<file path="src/rtl/bsg_cache_nb_pkg.sv">
// Shared definitions for the non-blocking cache: load size encoding,
// read-miss response FSM states and width helpers used by the queue and its readers.
package bsg_cache_nb_pkg;

    // Load size encoding carried in every read-miss entry and on the hit path.
    typedef enum logic [1:0] {
        e_size_1B = 2'd0,
        e_size_2B = 2'd1,
        e_size_4B = 2'd2,
        e_size_8B = 2'd3
    } size_op_e;

    // States of the read-miss response drain engine.
    typedef enum logic {
        e_rmr_idle  = 1'b0,
        e_rmr_serve = 1'b1
    } rmr_state_e;

    // Index width that never collapses to zero bits for single-element arrays.
    function automatic int safe_clog2(input int x);
        return (x <= 1) ? 1 : $clog2(x);
    endfunction

    // Width of one packed read-miss queue entry; the queue and every reader size storage with this.
    function automatic int rmq_entry_width(input int src_id_width,
                                           input int block_size_in_words,
                                           input int word_width);
        return src_id_width                      // src_id
             + safe_clog2(block_size_in_words)   // word_offset
             + 1                                 // mask_op
             + word_width / 8                    // mask
             + 2                                 // size_op
             + 1                                 // sigext_op
             + safe_clog2(word_width / 8)        // byte_sel
             + word_width                        // mshr_data
             + word_width / 8;                   // mshr_data_mask
    endfunction

endpackage

</file>
<file path="src/rtl/bsg_cache_nb_read_miss_resp_if.sv">
// Bundle of the start handshake, read-miss queue port and response port of the
// read-miss response block. The slave modport is the block's view, master the surroundings.
interface bsg_cache_nb_read_miss_resp_if
    import bsg_cache_nb_pkg::*;
#(
    parameter int block_size_in_words_p = 4,
    parameter int word_width_p          = 32,
    parameter int src_id_width_p        = 8,
    parameter int mshr_els_p            = 4
);
    localparam int lg_mshr_els_lp        = safe_clog2(mshr_els_p);
    localparam int lg_block_words_lp     = safe_clog2(block_size_in_words_p);
    localparam int data_mask_width_lp    = word_width_p / 8;
    localparam int lg_data_mask_width_lp = safe_clog2(word_width_p / 8);

    logic                                            start_v_i;
    logic                                            start_ready_o;
    logic [lg_mshr_els_lp-1:0]                       start_mshr_id_i;
    logic [block_size_in_words_p*word_width_p-1:0]   block_data_i;

    logic                                            rmq_v_o;
    logic [lg_mshr_els_lp-1:0]                       rmq_mshr_id_o;
    logic [src_id_width_p-1:0]                       rmq_src_id_i;
    logic [lg_block_words_lp-1:0]                    rmq_word_offset_i;
    logic                                            rmq_mask_op_i;
    logic [data_mask_width_lp-1:0]                   rmq_mask_i;
    size_op_e                                        rmq_size_op_i;
    logic                                            rmq_sigext_op_i;
    logic [lg_data_mask_width_lp-1:0]                rmq_byte_sel_i;
    logic [word_width_p-1:0]                         rmq_mshr_data_i;
    logic [data_mask_width_lp-1:0]                   rmq_mshr_data_mask_i;
    logic                                            rmq_yumi_o;
    logic                                            rmq_read_done_i;

    logic                                            v_o;
    logic                                            ready_i;
    logic [src_id_width_p-1:0]                       src_id_o;
    logic [word_width_p-1:0]                         data_o;
    logic                                            busy_o;

    modport slave (
        input  start_v_i, start_mshr_id_i, block_data_i,
        output start_ready_o,
        output rmq_v_o, rmq_mshr_id_o, rmq_yumi_o,
        input  rmq_src_id_i, rmq_word_offset_i, rmq_mask_op_i, rmq_mask_i,
        input  rmq_size_op_i, rmq_sigext_op_i, rmq_byte_sel_i,
        input  rmq_mshr_data_i, rmq_mshr_data_mask_i, rmq_read_done_i,
        output v_o, src_id_o, data_o, busy_o,
        input  ready_i
    );

    modport master (
        output start_v_i, start_mshr_id_i, block_data_i,
        input  start_ready_o,
        input  rmq_v_o, rmq_mshr_id_o, rmq_yumi_o,
        output rmq_src_id_i, rmq_word_offset_i, rmq_mask_op_i, rmq_mask_i,
        output rmq_size_op_i, rmq_sigext_op_i, rmq_byte_sel_i,
        output rmq_mshr_data_i, rmq_mshr_data_mask_i, rmq_read_done_i,
        input  v_o, src_id_o, data_o, busy_o,
        output ready_i
    );

endinterface

</file>
<file path="src/rtl/bsg_cache_nb_load_align.sv">
// Combinational load formatter shared by the hit path and the read-miss drain:
// overlays MSHR-held store bytes on the fetched word, then either byte-masks it
// or right-aligns, sizes and sign/zero-extends the requested field.
module bsg_cache_nb_load_align
    import bsg_cache_nb_pkg::*;
#(
    parameter int word_width_p = 32
) (
    input  logic [word_width_p-1:0]                    i_word,
    input  logic [word_width_p-1:0]                    i_mshr_data,
    input  logic [word_width_p/8-1:0]                  i_mshr_data_mask,
    input  logic                                       i_mask_op,
    input  logic [word_width_p/8-1:0]                  i_mask,
    input  size_op_e                                   i_size_op,
    input  logic                                       i_sigext,
    input  logic [safe_clog2(word_width_p/8)-1:0]      i_byte_sel,
    output logic [word_width_p-1:0]                    o_data
);

    localparam int bytes_lp = word_width_p / 8;

    logic [word_width_p-1:0] w_merged;
    logic [word_width_p-1:0] w_masked;
    logic [word_width_p-1:0] w_shifted;
    logic [word_width_p-1:0] w_extended;
    logic [7:0]              w_field_bits;
    logic                    w_sign;

    // Bytes still owned by the MSHR are newer than the refilled line, so they win.
    always_comb begin
        w_merged = i_word;
        for (int b = 0; b < bytes_lp; b++) begin
            if (i_mshr_data_mask[b]) begin
                w_merged[8*b +: 8] = i_mshr_data[8*b +: 8];
            end
        end
    end

    // Masked loads keep the selected bytes in place and zero the rest.
    always_comb begin
        w_masked = '0;
        for (int b = 0; b < bytes_lp; b++) begin
            if (i_mask[b]) begin
                w_masked[8*b +: 8] = w_merged[8*b +: 8];
            end
        end
    end

    assign w_shifted    = w_merged >> {i_byte_sel, 3'b000};
    assign w_field_bits = 8'd8 << i_size_op;

    // Pick the field's top bit and fill everything above the field with it (or zero).
    always_comb begin
        w_sign = 1'b0;
        for (int i = 0; i < word_width_p; i++) begin
            if (i == int'(w_field_bits) - 1) begin
                w_sign = w_shifted[i];
            end
        end
        w_extended = w_shifted;
        for (int i = 0; i < word_width_p; i++) begin
            if (i >= int'(w_field_bits)) begin
                w_extended[i] = i_sigext & w_sign;
            end
        end
    end

    // A field as wide as the word needs neither shift nor extension.
    always_comb begin
        if (i_mask_op) begin
            o_data = w_masked;
        end else if (int'(w_field_bits) >= word_width_p) begin
            o_data = w_merged;
        end else begin
            o_data = w_extended;
        end
    end

endmodule

</file>
<file path="src/rtl/bsg_dff_en.sv">
// Plain enable flop bank without reset; holds its value until the next enabled load.
module bsg_dff_en #(
    parameter int width_p = 1
) (
    input  logic               clk_i,
    input  logic               en_i,
    input  logic [width_p-1:0] data_i,
    output logic [width_p-1:0] data_o
);

    logic [width_p-1:0] r_data;

    // Capture the input only on enabled cycles.
    always_ff @(posedge clk_i) begin
        if (en_i) begin
            r_data <= data_i;
        end
    end

    assign data_o = r_data;

endmodule

</file>
<file path="src/rtl/bsg_cache_nb_read_miss_resp.sv">
// Read-miss response engine: after an MSHR refill it launches a read of that
// MSHR's miss queue, pops each entry, formats the load from the captured line
// and returns it through a one-entry valid/ready output register.
module bsg_cache_nb_read_miss_resp
    import bsg_cache_nb_pkg::*;
#(
    parameter int block_size_in_words_p = 4,
    parameter int word_width_p          = 32,
    parameter int src_id_width_p        = 8,
    parameter int mshr_els_p            = 4
) (
    input  logic                          clk_i,
    input  logic                          reset_i,
    bsg_cache_nb_read_miss_resp_if.slave  io
);

    localparam int lg_mshr_els_lp    = safe_clog2(mshr_els_p);
    localparam int lg_block_words_lp = safe_clog2(block_size_in_words_p);
    localparam int block_width_lp    = block_size_in_words_p * word_width_p;

    rmr_state_e                  r_state;
    logic [lg_mshr_els_lp-1:0]   r_mshr_id;
    logic                        r_v;
    logic [src_id_width_p-1:0]   r_src_id;
    logic [word_width_p-1:0]     r_data;

    logic [block_width_lp-1:0]   w_block;
    logic [word_width_p-1:0]     w_word;
    logic [word_width_p-1:0]     w_load_data;
    logic                        w_start_accept;
    logic                        w_yumi;
    logic                        w_done;

    // The queue's launch strobe is the accept itself, so the next cycle already has a head entry.
    assign w_start_accept = (r_state == e_rmr_idle) & io.start_v_i & ~reset_i;
    // Pop whenever the output register is empty or being drained this cycle.
    assign w_yumi = (r_state == e_rmr_serve) & (~r_v | io.ready_i);
    assign w_done = w_yumi & io.rmq_read_done_i;

    bsg_dff_en #(
        .width_p(block_width_lp)
    ) line_capture (
        .clk_i  (clk_i),
        .en_i   (w_start_accept),
        .data_i (io.block_data_i),
        .data_o (w_block)
    );

    // Select the word the head entry refers to out of the captured line.
    always_comb begin
        w_word = '0;
        for (int w = 0; w < block_size_in_words_p; w++) begin
            if (io.rmq_word_offset_i == lg_block_words_lp'(w)) begin
                w_word = w_block[w*word_width_p +: word_width_p];
            end
        end
    end

    bsg_cache_nb_load_align #(
        .word_width_p(word_width_p)
    ) load_align (
        .i_word           (w_word),
        .i_mshr_data      (io.rmq_mshr_data_i),
        .i_mshr_data_mask (io.rmq_mshr_data_mask_i),
        .i_mask_op        (io.rmq_mask_op_i),
        .i_mask           (io.rmq_mask_i),
        .i_size_op        (io.rmq_size_op_i),
        .i_sigext         (io.rmq_sigext_op_i),
        .i_byte_sel       (io.rmq_byte_sel_i),
        .o_data           (w_load_data)
    );

    // Idle/serve control: leave serve on the pop of the last queued entry.
    always_ff @(posedge clk_i) begin
        if (reset_i) begin
            r_state   <= e_rmr_idle;
            r_mshr_id <= '0;
        end else begin
            case (r_state)
                e_rmr_idle: begin
                    if (w_start_accept) begin
                        r_state   <= e_rmr_serve;
                        r_mshr_id <= io.start_mshr_id_i;
                    end
                end
                e_rmr_serve: begin
                    if (w_done) begin
                        r_state <= e_rmr_idle;
                    end
                end
                default: r_state <= e_rmr_idle;
            endcase
        end
    end

    // One-entry output register: load on pop, hold under backpressure, empty on drain.
    always_ff @(posedge clk_i) begin
        if (reset_i) begin
            r_v      <= 1'b0;
            r_src_id <= '0;
            r_data   <= '0;
        end else if (w_yumi) begin
            r_v      <= 1'b1;
            r_src_id <= io.rmq_src_id_i;
            r_data   <= w_load_data;
        end else if (io.ready_i) begin
            r_v <= 1'b0;
        end
    end

    assign io.start_ready_o = (r_state == e_rmr_idle);
    assign io.rmq_v_o       = w_start_accept;
    assign io.rmq_mshr_id_o = (r_state == e_rmr_idle) ? io.start_mshr_id_i : r_mshr_id;
    assign io.rmq_yumi_o    = w_yumi;
    assign io.v_o           = r_v;
    assign io.src_id_o      = r_src_id;
    assign io.data_o        = r_data;
    assign io.busy_o        = (r_state != e_rmr_idle) | r_v;

endmodule

</file>
<file path="src/flat_wrapper.sv">
// flat-port wrapper written by rule: the top's interface ports become plain ports
module bsg_cache_nb_read_miss_resp_flat import bsg_cache_nb_pkg::*;
#(
    parameter int block_size_in_words_p = 4,
    parameter int word_width_p          = 32,
    parameter int src_id_width_p        = 8,
    parameter int mshr_els_p            = 4
)
  (clk_i, reset_i, io_start_v_i, io_start_mshr_id_i, io_block_data_i, io_start_ready_o, io_rmq_v_o, io_rmq_mshr_id_o, io_rmq_yumi_o, io_rmq_src_id_i, io_rmq_word_offset_i, io_rmq_mask_op_i, io_rmq_mask_i, io_rmq_size_op_i, io_rmq_sigext_op_i, io_rmq_byte_sel_i, io_rmq_mshr_data_i, io_rmq_mshr_data_mask_i, io_rmq_read_done_i, io_v_o, io_src_id_o, io_data_o, io_busy_o, io_ready_i);
  bsg_cache_nb_read_miss_resp_if #(.block_size_in_words_p(block_size_in_words_p), .word_width_p(word_width_p), .src_id_width_p(src_id_width_p), .mshr_els_p(mshr_els_p)) io_i ();
  input  logic clk_i;
  input  logic reset_i;
  input wire logic [$bits(io_i.start_v_i)-1:0] io_start_v_i;
  input wire logic [$bits(io_i.start_mshr_id_i)-1:0] io_start_mshr_id_i;
  input wire logic [$bits(io_i.block_data_i)-1:0] io_block_data_i;
  output wire logic [$bits(io_i.start_ready_o)-1:0] io_start_ready_o;
  output wire logic [$bits(io_i.rmq_v_o)-1:0] io_rmq_v_o;
  output wire logic [$bits(io_i.rmq_mshr_id_o)-1:0] io_rmq_mshr_id_o;
  output wire logic [$bits(io_i.rmq_yumi_o)-1:0] io_rmq_yumi_o;
  input wire logic [$bits(io_i.rmq_src_id_i)-1:0] io_rmq_src_id_i;
  input wire logic [$bits(io_i.rmq_word_offset_i)-1:0] io_rmq_word_offset_i;
  input wire logic [$bits(io_i.rmq_mask_op_i)-1:0] io_rmq_mask_op_i;
  input wire logic [$bits(io_i.rmq_mask_i)-1:0] io_rmq_mask_i;
  input wire logic [$bits(io_i.rmq_size_op_i)-1:0] io_rmq_size_op_i;
  input wire logic [$bits(io_i.rmq_sigext_op_i)-1:0] io_rmq_sigext_op_i;
  input wire logic [$bits(io_i.rmq_byte_sel_i)-1:0] io_rmq_byte_sel_i;
  input wire logic [$bits(io_i.rmq_mshr_data_i)-1:0] io_rmq_mshr_data_i;
  input wire logic [$bits(io_i.rmq_mshr_data_mask_i)-1:0] io_rmq_mshr_data_mask_i;
  input wire logic [$bits(io_i.rmq_read_done_i)-1:0] io_rmq_read_done_i;
  output wire logic [$bits(io_i.v_o)-1:0] io_v_o;
  output wire logic [$bits(io_i.src_id_o)-1:0] io_src_id_o;
  output wire logic [$bits(io_i.data_o)-1:0] io_data_o;
  output wire logic [$bits(io_i.busy_o)-1:0] io_busy_o;
  input wire logic [$bits(io_i.ready_i)-1:0] io_ready_i;
  assign io_i.start_v_i = io_start_v_i;
  assign io_i.start_mshr_id_i = io_start_mshr_id_i;
  assign io_i.block_data_i = io_block_data_i;
  assign io_start_ready_o = io_i.start_ready_o;
  assign io_rmq_v_o = io_i.rmq_v_o;
  assign io_rmq_mshr_id_o = io_i.rmq_mshr_id_o;
  assign io_rmq_yumi_o = io_i.rmq_yumi_o;
  assign io_i.rmq_src_id_i = io_rmq_src_id_i;
  assign io_i.rmq_word_offset_i = io_rmq_word_offset_i;
  assign io_i.rmq_mask_op_i = io_rmq_mask_op_i;
  assign io_i.rmq_mask_i = io_rmq_mask_i;
  assign io_i.rmq_size_op_i = io_rmq_size_op_i;
  assign io_i.rmq_sigext_op_i = io_rmq_sigext_op_i;
  assign io_i.rmq_byte_sel_i = io_rmq_byte_sel_i;
  assign io_i.rmq_mshr_data_i = io_rmq_mshr_data_i;
  assign io_i.rmq_mshr_data_mask_i = io_rmq_mshr_data_mask_i;
  assign io_i.rmq_read_done_i = io_rmq_read_done_i;
  assign io_v_o = io_i.v_o;
  assign io_src_id_o = io_i.src_id_o;
  assign io_data_o = io_i.data_o;
  assign io_busy_o = io_i.busy_o;
  assign io_i.ready_i = io_ready_i;
  bsg_cache_nb_read_miss_resp #(.block_size_in_words_p(block_size_in_words_p), .word_width_p(word_width_p), .src_id_width_p(src_id_width_p), .mshr_els_p(mshr_els_p)) u_core (.clk_i(clk_i), .reset_i(reset_i), .io(io_i));
endmodule
</file>
<file path="config.mk">
export PLATFORM = ihp-sg13g2
export DESIGN_NAME = bsg_cache_nb_read_miss_resp_flat
export DESIGN_NICKNAME = d
export VERILOG_FILES = /design/src/rtl/bsg_cache_nb_pkg.sv /design/src/rtl/bsg_cache_nb_read_miss_resp_if.sv /design/src/rtl/bsg_cache_nb_load_align.sv /design/src/rtl/bsg_dff_en.sv /design/src/rtl/bsg_cache_nb_read_miss_resp.sv /design/src/flat_wrapper.sv
export SDC_FILE = /design/constraint.sdc
export NUM_CORES = 1
export LEC_CHECK = 0
export ABC_AREA = 1
export BUFFER_PORTS_ARGS = -buffer_cell sg13g2_buf_2
export CELL_PAD_IN_SITES_DETAIL_PLACEMENT = 0
export CELL_PAD_IN_SITES_GLOBAL_PLACEMENT = 1
export CORE_MARGIN = 20
export CORE_UTILIZATION = 40
export CTS_CLUSTER_SIZE = 5
export DETAILED_ROUTE_END_ITERATION = 10
export PLACE_DENSITY = 0.76
export SETUP_SLACK_MARGIN = 0.15
export SLEW_MARGIN = 20
export SYNTH_ARGS = -nofsm -noshare
export SYNTH_HDL_FRONTEND = slang
export SYNTH_HIERARCHICAL = 1
export SYNTH_SLANG_ARGS = --single-unit
</file>
<file path="constraint.sdc">
create_clock -name clk_i -period 4.21 [get_ports clk_i]
set_input_delay 0.421 -clock clk_i [delete_from_list [all_inputs] [get_ports clk_i]]
set_output_delay 0.421 -clock clk_i [all_outputs]
set_load 0.02 [all_outputs]
</file>
==> Yosys cells after proc, flatten, opt, wreduce, memory -nomap -nowiden <==
Cells that the tools add are included.
{ "classes": {"order_cmp": 33, "add_sub_neg": 1, "n_eq_ne": 34, "n_reduce_logical": 4, "n_mux": 84, "n_bitwise": 10, "shift": 2} }
{ "op_table": {"columns": ["operator", "n"], "rows": [
  ["$mux W32", 6],
  ["$eq A6 B9 Y1 const A", 16],
  ["$ge A5 B8 Y1 const A", 16],
  ["$eq A5 B9 Y1 const A", 8],
  ["$mux W1", 68],
  ["$ge A4 B8 Y1 const A", 8],
  ["$mux W8", 8],
  ["$eq A4 B9 Y1 const A", 4],
  ["$ge A3 B8 Y1 const A", 4],
  ["$logic_not A32 Y1", 1],
  ["$shr A32 B5 Y32", 1],
  ["$eq A3 B9 Y1 const A", 2],
  ["$ge A1 B8 Y1 const A", 2],
  ["$ge A2 B8 Y1 const A", 2],
  ["$eq A2 B9 Y1 const A", 1],
  ["$sub A8 B1 Y9 const B", 1],
  ["$ge A8 B6 Y1 const B", 1],
  ["$shl A4 B2 Y8 const A", 1],
  ["$and A1 B1 Y1", 5],
  ["$eq A2 B2 Y1 const B", 2],
  ["$not A1 Y1", 3],
  ["$eq A2 B1 Y1 const B", 1],
  ["$logic_not A2 Y1", 1],
  ["$mux W2", 1],
  ["other kinds (4)", 5]
]} }
{ "word_totals": {"inputBits": 191, "reg_bits": 172, "elab_cells": 174, "output_inout_bits": 47} }

==> Longest topological paths before layout <==
Gate-level depths: netlist of the first run.
{ "depth": {"ltp_word": 43, "mapped_depth": 24, "ltp_nobuf": 21} }

==> Modules after synthesis <==
The synthesis of the first run kept the hierarchy.
{ "by_module_without_submodules": {"columns": ["module", "instances", "area_per_inst_um2", "cells_per_inst", "seq_area_each_um2"], "rows": [
  ["bsg_dff_en", 1, 10850.1, 543, 6270.6],
  ["bsg_cache_nb_read_miss_resp", 1, 6232.4, 462, 2155.5],
  ["bsg_cache_nb_load_align", 1, 2675.9, 299, 0.0]
]} }

==> Least setup slack after synthesis of the first run <==
Ideal clock, no wire load.
{ "synth_timing": {"path_kind": "input to register", "start": "in io_rmq_word_offset_i[1]", "end": "reg u_core.r_data[16], in the netlist u_core/io.data_o[16]", "stages": 24, "path_slack_ns": 2.423, "required_ns": 4.091, "setup_time_ns": 0.119, "arrival_time_ns": 1.667, "path_buffers": 3, "path_cell_list": "inv_1 -> nand2_1 -> buf_8 -> buf_8 -> nor2b_1 -> a21oi_1 -> nand2_1 -> nand2_1 -> a21oi_2 -> nor2_1 -> nand2_1 -> nand2_2 -> nand2_1 -> nand2_2 -> nand2_2 -> nand2_2 -> buf_8 -> o21ai_1 -> nand2_1 -> nand2_1 -> inv_1 -> nand3_1 -> nand2_1 -> nor2b_2"} }
{ "synth_via": {"elab_cells_between_ends": 50, "classes_between": "eq/ne: 3; shift: 1; mux: 44; bitwise: 1; reduce/logical: 1"} }
{ "synth_lines": {"columns": ["element", "line", "rtl"], "rows": [
  ["start, declared", "flat_wrapper.sv:21", "input wire logic [$bits(io_i.rmq_word_offset_i)-1:0] io_rmq_word_offset_i;"],
  ["$logic_not A2 Y1", "bsg_cache_nb_read_miss_resp.sv:53", "if (io.rmq_word_offset_i == lg_block_words_lp'(w)) begin"],
  ["$mux W32 (3 in a row)", "bsg_cache_nb_read_miss_resp.sv:53", null],
  ["$mux W32 *", "bsg_cache_nb_read_miss_resp.sv:53", null],
  ["via u_core.w_word[15]", "bsg_cache_nb_read_miss_resp.sv:28", "logic [word_width_p-1:0] w_word;"],
  ["$mux W8 *", "bsg_cache_nb_load_align.sv:33", "if (i_mshr_data_mask[b]) begin"],
  ["$shr A32 B5 Y32 *", "bsg_cache_nb_load_align.sv:49", "assign w_shifted = w_merged >> {i_byte_sel, 3'b000};"],
  ["$mux W1 (24 in a row)", "bsg_cache_nb_load_align.sv:56", "if (i == int'(w_field_bits) - 1) begin"],
  ["$mux W1 *", "bsg_cache_nb_load_align.sv:56", null],
  ["$and A1 B1 Y1 *", "bsg_cache_nb_load_align.sv:63", "w_extended[i] = i_sigext & w_sign;"],
  ["$mux W1 *", "bsg_cache_nb_load_align.sv:62", "if (i >= int'(w_field_bits)) begin"],
  ["$mux W32 *", "bsg_cache_nb_load_align.sv:72", "end else if (int'(w_field_bits) >= word_width_p) begin"],
  ["$mux W32 *", "bsg_cache_nb_load_align.sv:70", "if (i_mask_op) begin"],
  ["via u_core.w_load_data[16]", "bsg_cache_nb_read_miss_resp.sv:29", "logic [word_width_p-1:0] w_load_data;"],
  ["end signal, assigned", "bsg_cache_nb_read_miss_resp.sv:105", "r_data <= w_load_data;"],
  ["end, declared", "bsg_cache_nb_read_miss_resp.sv:25", "logic [word_width_p-1:0] r_data;"]
]} }
Mark *: on every way through the listed nets, which the timed path passes. The rest lies on a longest branch.
A chain may end at the register's enable or synchronous reset.

==> Worst setup path in the final report of the first run <==
{ "layout_timing": {"start": "in io_rmq_word_offset_i[1]", "end": "reg u_core.r_data[21], in the netlist u_core/io.data_o[21]"} }
The elaborated chain is that of the path after synthesis.

==> impl_metrics.csv, run 1 <==
group,metric,value,unit
grt,grt_pass1_wl,67000,µm
die,placementRows,58,
drt,drc_errors,0,
sta,period_needed,2.23,ns
worst_setup_path,reg2reg_to,"u_core/line_capture/data_o[91]",
clock_network,ctsHoldBuffers,0,
clock_network,cts_root_buffer,"buf_8",
clock_network,path_clk_slew,0.03,ns
worst_setup_path,cpMaxStageDelayCell,"buf_1",
sta,worst_pin_slew,0.357,ns
final_layout,stdcell_count,1800,
worst_setup_path,crit_path_end_kind,"flip-flop",
worst_setup_path,required,4.47,ns
yosys,synth_area_per_cell,15.2,µm²
worst_setup_path,critical_path_class,"in2reg",
grt,grt_pass1_vias,9850,
drt,wire_per_inst,24.7,µm
die,ios,238,
clock_network,clock_path_buffers,3,
grt,antenna_found_initial,0,
hold_path,min_path_type,"in2reg",
sta,fmax,448,MHz
worst_setup_path,cp_data_arrival_time,2.49,ns
sta,finClkSkew,0.00595,ns
yosys,synth-seq-cells,172,
final_layout,syn_to_final_growth,20.4,%
final_layout,final_layout_size_suffix_gt1_share,34.4,%
final_layout,antenna_cells,0,
pwr,vdd_drop_max,5790,µV
grt,grt_usage,8.54,%
placed_design,io_buffer_count,237,
die,core,48600,µm²
hold_path,hold_end,"u_core/io.v_o",
pwr,p_int,4.07,mW
placed_design,gp_congestion,0.552,
drt,vias,8982,
die,die-area,68800,µm²
clock_network,cts_tree,"built",
drt,wirelength,44400,µm
final_layout,final_cell_mix,"nand2_1, buf_2, nand2_2",
clock_network,cts_max_level,5,
yosys,synth_area,19800,µm²
drt,drt.antenna.violating_nets,0,
die,start_util,40.6,%
worst_setup_path,reg2reg_depth,9,
worst_setup_path,crit_path_start,"io_rmq_word_offset_i[1]",
sta,slew_viol_final,0,
sta,whs,0.178,ns
pwr,combinationalPowerShare,15.3,%
hold_path,hold_depth,2,
drt,routed_via_density,4.99,
die,fp.dieW,262,µm
die,tap_cells,0,
yosys,synth.distinct_cells,29,
final_layout,mostFrequentLayoutCell,"nand2_1",
placed_design,hpwl,36700,µm
die,die_h,262,µm
sta,post-route-period-util,53.1,%
run,cap_violations,0,
grt,grt_overflow,0,
clock_network,cts_buffers,49,
drt,dr.pass1.iters,4,
clock_network,postCtsSetupRepairBufs,0,
pwr,seqPwrFrac,51.7,%
worst_setup_path,cp-start-kind,"input port",
pwr,power_frac_clock,32.9,%
sta,drv_fanout,1,
drt,first_iter_violations,346,
pwr,p_sw_share,20.8,%
worst_setup_path,reg2reg_slack,2.17,ns
worst_setup_path,r2r-start,"u_core/r_state",
yosys,synthCells,1304,
clock_network,clock_latency,0.37,ns
pwr,powerDensity,217,nW/µm²
sta,hold_viol_final,0,
placed_design,dp.cells,1739,
yosys,yosysWarnings,6,
run_status,violations,"fanout limit",
sta,rsz0062_at_grt,"false",
clock_network,clock-sinks,172,
yosys,ys_seq_area_share,42.6,%
run_status,status,"finished, violations left",
sta,finalSetupTns,0,ns
grt,grt_max_degree,17,
worst_setup_path,path_max_fanout,8,
worst_setup_path,cpMostUsedCell,"nand2_1",
pwr,p_leak,1670,nW
pwr,p_switching,1.07,mW
clock_network,cts_resized,0,
hold_path,min-delay-start,"reset_i",
worst_setup_path,slowest_delay,0.24,ns
final_layout,nets,1981,
sta,relSlewSlack,85.8,%
sta,setup_violations,0,
==> sequential cells by signal, indices dropped and copies added (netlist names) <==
signal / count
u_core/io.v_o: 1
u_core/io.data_o: 32
u_core/io.src_id_o: 8
u_core/r_state: 1
u_core/r_mshr_id: 2
u_core/line_capture/data_o: 128
==> power by group through the flow <==
stage	combinational, mW	sequential [mW]	clock, mW
after CTS	0.800	2.67	1.72
after detailed placement	0.795	2.68	0
after global routing	0.886	2.68	1.79
after floorplan	0.608	2.67	0
after global placement	0.786	2.68	0
final	0.790	2.66	1.70
==> area by class of cell <==
type	instances	area (µm²)
tie cells	172	1250
repair buffers	335	2860
inverters	80	535
clock inverters	12	65.3
multi-input cells	980	9140
fillers	3022	24800
flip-flops and latches	172	8430
clock buffers	49	1500
==> metrics by stage <==
step	power [mW]	instance area, µm²	setup slack, ns	utilization (%)
after detailed placement	3.48	22200	1.58	45.7
final	5.15	23800	1.98	48.9
after global placement	3.46	22200	1.60	45.7
after floorplan	3.28	21000	2.42	-
after CTS	5.19	23800	1.97	48.9
after global routing	5.36	23800	1.72	48.9
==> critical path: cells and delay by family <==
family / cells / cell delay, ns
AND/OR/NAND/NOR: 15 / 0.93
buffers and inverters: 7 / 0.90
AO/OA/AOI/OAI: 3 / 0.24
==> how the worst max path moves through the flow <==
stage | depth (start not counted) | end | slack [ns]
2_1_floorplan | 24 | u_core/io.data_o[16] | 2.42
3_3_place_gp | 22 | u_core/io.data_o[21] | 1.60
3_5_place_dp | 25 | u_core/io.data_o[21] | 1.58
4_1_cts | 25 | u_core/io.data_o[21] | 1.97
5_1_grt | 25 | u_core/io.data_o[29] | 1.72
6_report | 25 | u_core/io.data_o[21] | 1.98
==> cell families (layout without fill, tap and decap cells) <==
kind of cell	count (synthesis)	count (layout)	share of synthesized area (%)
AO/OA/AOI/OAI	123	123	6.01
flip-flops	172	172	42.6
buffers and inverters	150	476	11.0
other	2	172	0.0735
multiplexers	16	16	1.47
AND/OR/NAND/NOR	841	841	38.8
==> cells in the mapped netlist, drive strengths merged <==
master    n  area, µm²
nand2   629       5370
dfrbpq  172       8430
nor2b   105       1100
inv      80        535
a21oi    78        762
buf      70       1640
nand2b   50        671
nand3    48        435
o21ai    35        318
mux2     16        290
a22oi    10        108
nor2      6       54.4
and2      2       20.0
tiehi     2       14.5
nand4     1       10.9
==> routing by layer <==
layer   track usage [%]  routed length (µm)  vias up
Metal1                -                   -     4969
Metal2             20.1               22600     3874
Metal3             14.5               21000      136
Metal4           0.0881                 882        3
Metal5                0                  10        -
No activity file was read; power rests on OpenSTA's default activity.
==> run 2, diff against run 1 <==
PLACE_DENSITY = 0.79   (was 0.76)
clock period = 1.9 ns   (was 4.21 ns; I/O delays follow)
==> impl_metrics.csv, run 2 (synthesized netlist as in run 1, its figures left out) <==
group,metric,value,unit
die,tap_cells,0,
sta,fmax,622,MHz
die,start_util,40.6,%
pwr,vdd_drop_max,13900,µV
drt,wire_per_inst,24.0,µm
pwr,combinationalPowerShare,16.6,%
placed_design,dp_slack,0.0293,ns
drt,first_iter_violations,476,
grt,grt_pass1_vias,9878,
pwr,p_int,9.17,mW
final_layout,final_layout_size_suffix_gt1_share,33.0,%
pwr,p_sw_share,20.8,%
worst_setup_path,r2r-start,"u_core/line_capture/data_o[55]",
sta,worst_pin_slew,0.351,ns
final_layout,nets,2116,
clock_network,cts_tree,"built",
hold_path,min_path_type,"in2reg",
die,die-area,68800,µm²
worst_setup_path,crit_path_end_kind,"flip-flop",
drt,vias,9460,
sta,setup_violations,0,
run_status,violations,"fanout limit",
sta,rsz0062_at_grt,"false",
sta,post-route-period-util,84.6,%
sta,slew_viol_final,0,
pwr,p_switching,2.41,mW
worst_setup_path,critical_path_class,"reg2reg",
worst_setup_path,path_max_fanout,8,
clock_network,cts_root_buffer,"buf_8",
final_layout,finalCoreUtilization,53.2,%
drt,routed_via_density,4.89,
clock_network,clock_path_buffers,3,
drt,dr.pass1.iters,4,
grt,grt_usage,8.77,%
run_status,status,"finished, violations left",
final_layout,largest_reg_flops,128,
placed_design,gp_congestion,0.567,
worst_setup_path,reg2reg_depth,20,
grt,antenna_found_initial,0,
worst_setup_path,cp_data_arrival_time,1.86,ns
placed_design,io_buffer_count,237,
die,ios,238,
sta,finClkSkew,0.00769,ns
sta,drv_fanout,1,
grt,grt_pass1_wl,68900,µm
die,core,48600,µm²
worst_setup_path,cp-start-kind,"flip-flop",
grt,grt_max_degree,17,
sta,finalSetupTns,0,ns
die,fp.dieW,262,µm
worst_setup_path,reg2reg_slack,0.29,ns
die,die_h,262,µm
pwr,seqPwrFrac,51.0,%
hold_path,hold_end,"u_core/line_capture/data_o[127]",
clock_network,clock-sinks,172,
final_layout,syn_to_final_growth,30.9,%
drt,drt.antenna.violating_nets,0,
run,cap_violations,0,
clock_network,path_clk_slew,0.03,ns
drt,drc_errors,0,
sta,hold_viol_final,0,
clock_network,cts_max_level,5,
die,placementRows,58,
clock_network,cts_buffers,49,
clock_network,clock_latency,0.37,ns
pwr,p_leak,1600,nW
final_layout,final_cell_mix,"nand2_1, buf_2, nand2_2",
grt,grt_overflow,0,
hold_path,hold_depth,3,
pwr,power_frac_clock,32.5,%
sta,relSlewSlack,86.0,%
sta,period_needed,1.61,ns
worst_setup_path,required,2.16,ns
final_layout,mostFrequentLayoutCell,"nand2_1",
pwr,powerDensity,448,nW/µm²
hold_path,min-delay-start,"io_block_data_i[127]",
placed_design,hpwl,37400,µm
drt,wirelength,46400,µm
final_layout,antenna_cells,0,
worst_setup_path,reg2reg_to,"u_core/io.data_o[29]",
sta,finalWorstSetupSlack,0.293,ns
run 2: cell count changes in the layout (fill, tap and decap cells not counted), moves of 2 or more:
cell	change
dlygate4sd3_1	+113
nand2_1	-4
nand2_2	+4
buf_1	+10
buf_4	+2
buf_2	+9
run 2: power by group through the flow:
stage	clock network (mW)	registers [mW]	logic (mW)
2_1_floorplan	0	5.92	1.35
3_3_place_gp	0	5.93	1.75
3_5_place_dp	0	5.95	1.77
4_1_cts	3.82	5.91	1.92
5_1_grt	3.97	5.95	2.12
6_report	3.76	5.91	1.92
run 2: how the worst max path moves through the flow:
stage,start,slack [ns],endpoint
after detailed placement,io_rmq_word_offset_i[1],0.03,u_core/io.data_o[10]
after floorplan,io_rmq_word_offset_i[1],0.34,u_core/io.data_o[16]
final,u_core/line_capture/data_o[55],0.29,u_core/io.data_o[29]
after global routing,u_core/r_state,0.16,io_rmq_yumi_o
after global placement,io_rmq_word_offset_i[1],0.03,u_core/io.data_o[9]
after CTS,u_core/line_capture/data_o[55],0.19,u_core/io.data_o[12]
run 2: area by class of cell:
cell class,instances,area [µm²]
Fill cell,2832,22800
Multi-Input combinational cell,980,9170
Sequential cell,172,8430
Timing Repair Buffer,470,4910
Clock buffer,49,1500
Tie cell,172,1250
Inverter,80,535
Clock inverter,12,65.3
run 2: stage by stage:
step                instances  power, mW  area (µm²)  hold WS [ns]
floorplan                1474       7.27       21000         0.243
global placement         1760       7.69       22400         0.275
detailed placement       1760       7.72       22400         0.276
CTS                      1931       11.7       25800     0.0000180
global route             1935       12.0       25900      0.000673
finish                   1935       11.6       25900        0.0227
run 2: what timing repair did:
action / 4_1_cts / 5_1_grt
resized for setup: 0 / 8
endpoints found under the hold margin: 110 / 3
setup buffers: 0 / 1
endpoints found under the setup margin: 0 / 23
hold buffers: 110 / 3
run 2: worst max-delay path: stages, from the launching register on:
cell and delay [ns]:
dfrbpq_1 0.20, nor2b_2 0.10, a21oi_1 0.08, nand2_2 0.08
nand2_2 0.05, a21oi_2 0.06, nor2_1 0.08, nand2_1 0.07
nand2_2 0.04, nand2_1 0.06, nand2_2 0.04, nand2_2 0.05
nand2_2 0.07, buf_4 0.13, nand2_1 0.05, nand2_1 0.04
nand2_1 0.06, inv_1 0.04, nand3_1 0.08, nand2_1 0.08
nor2b_2 0.04
run 2: routing by layer:
layer   vias up  GRT usage (%)  wire, µm
Metal1     5245              -         -
Metal2     4035           21.6     24300
Metal3      180           14.2     21100
Metal4        0         0.0944      1050
Metal5        -              0         0
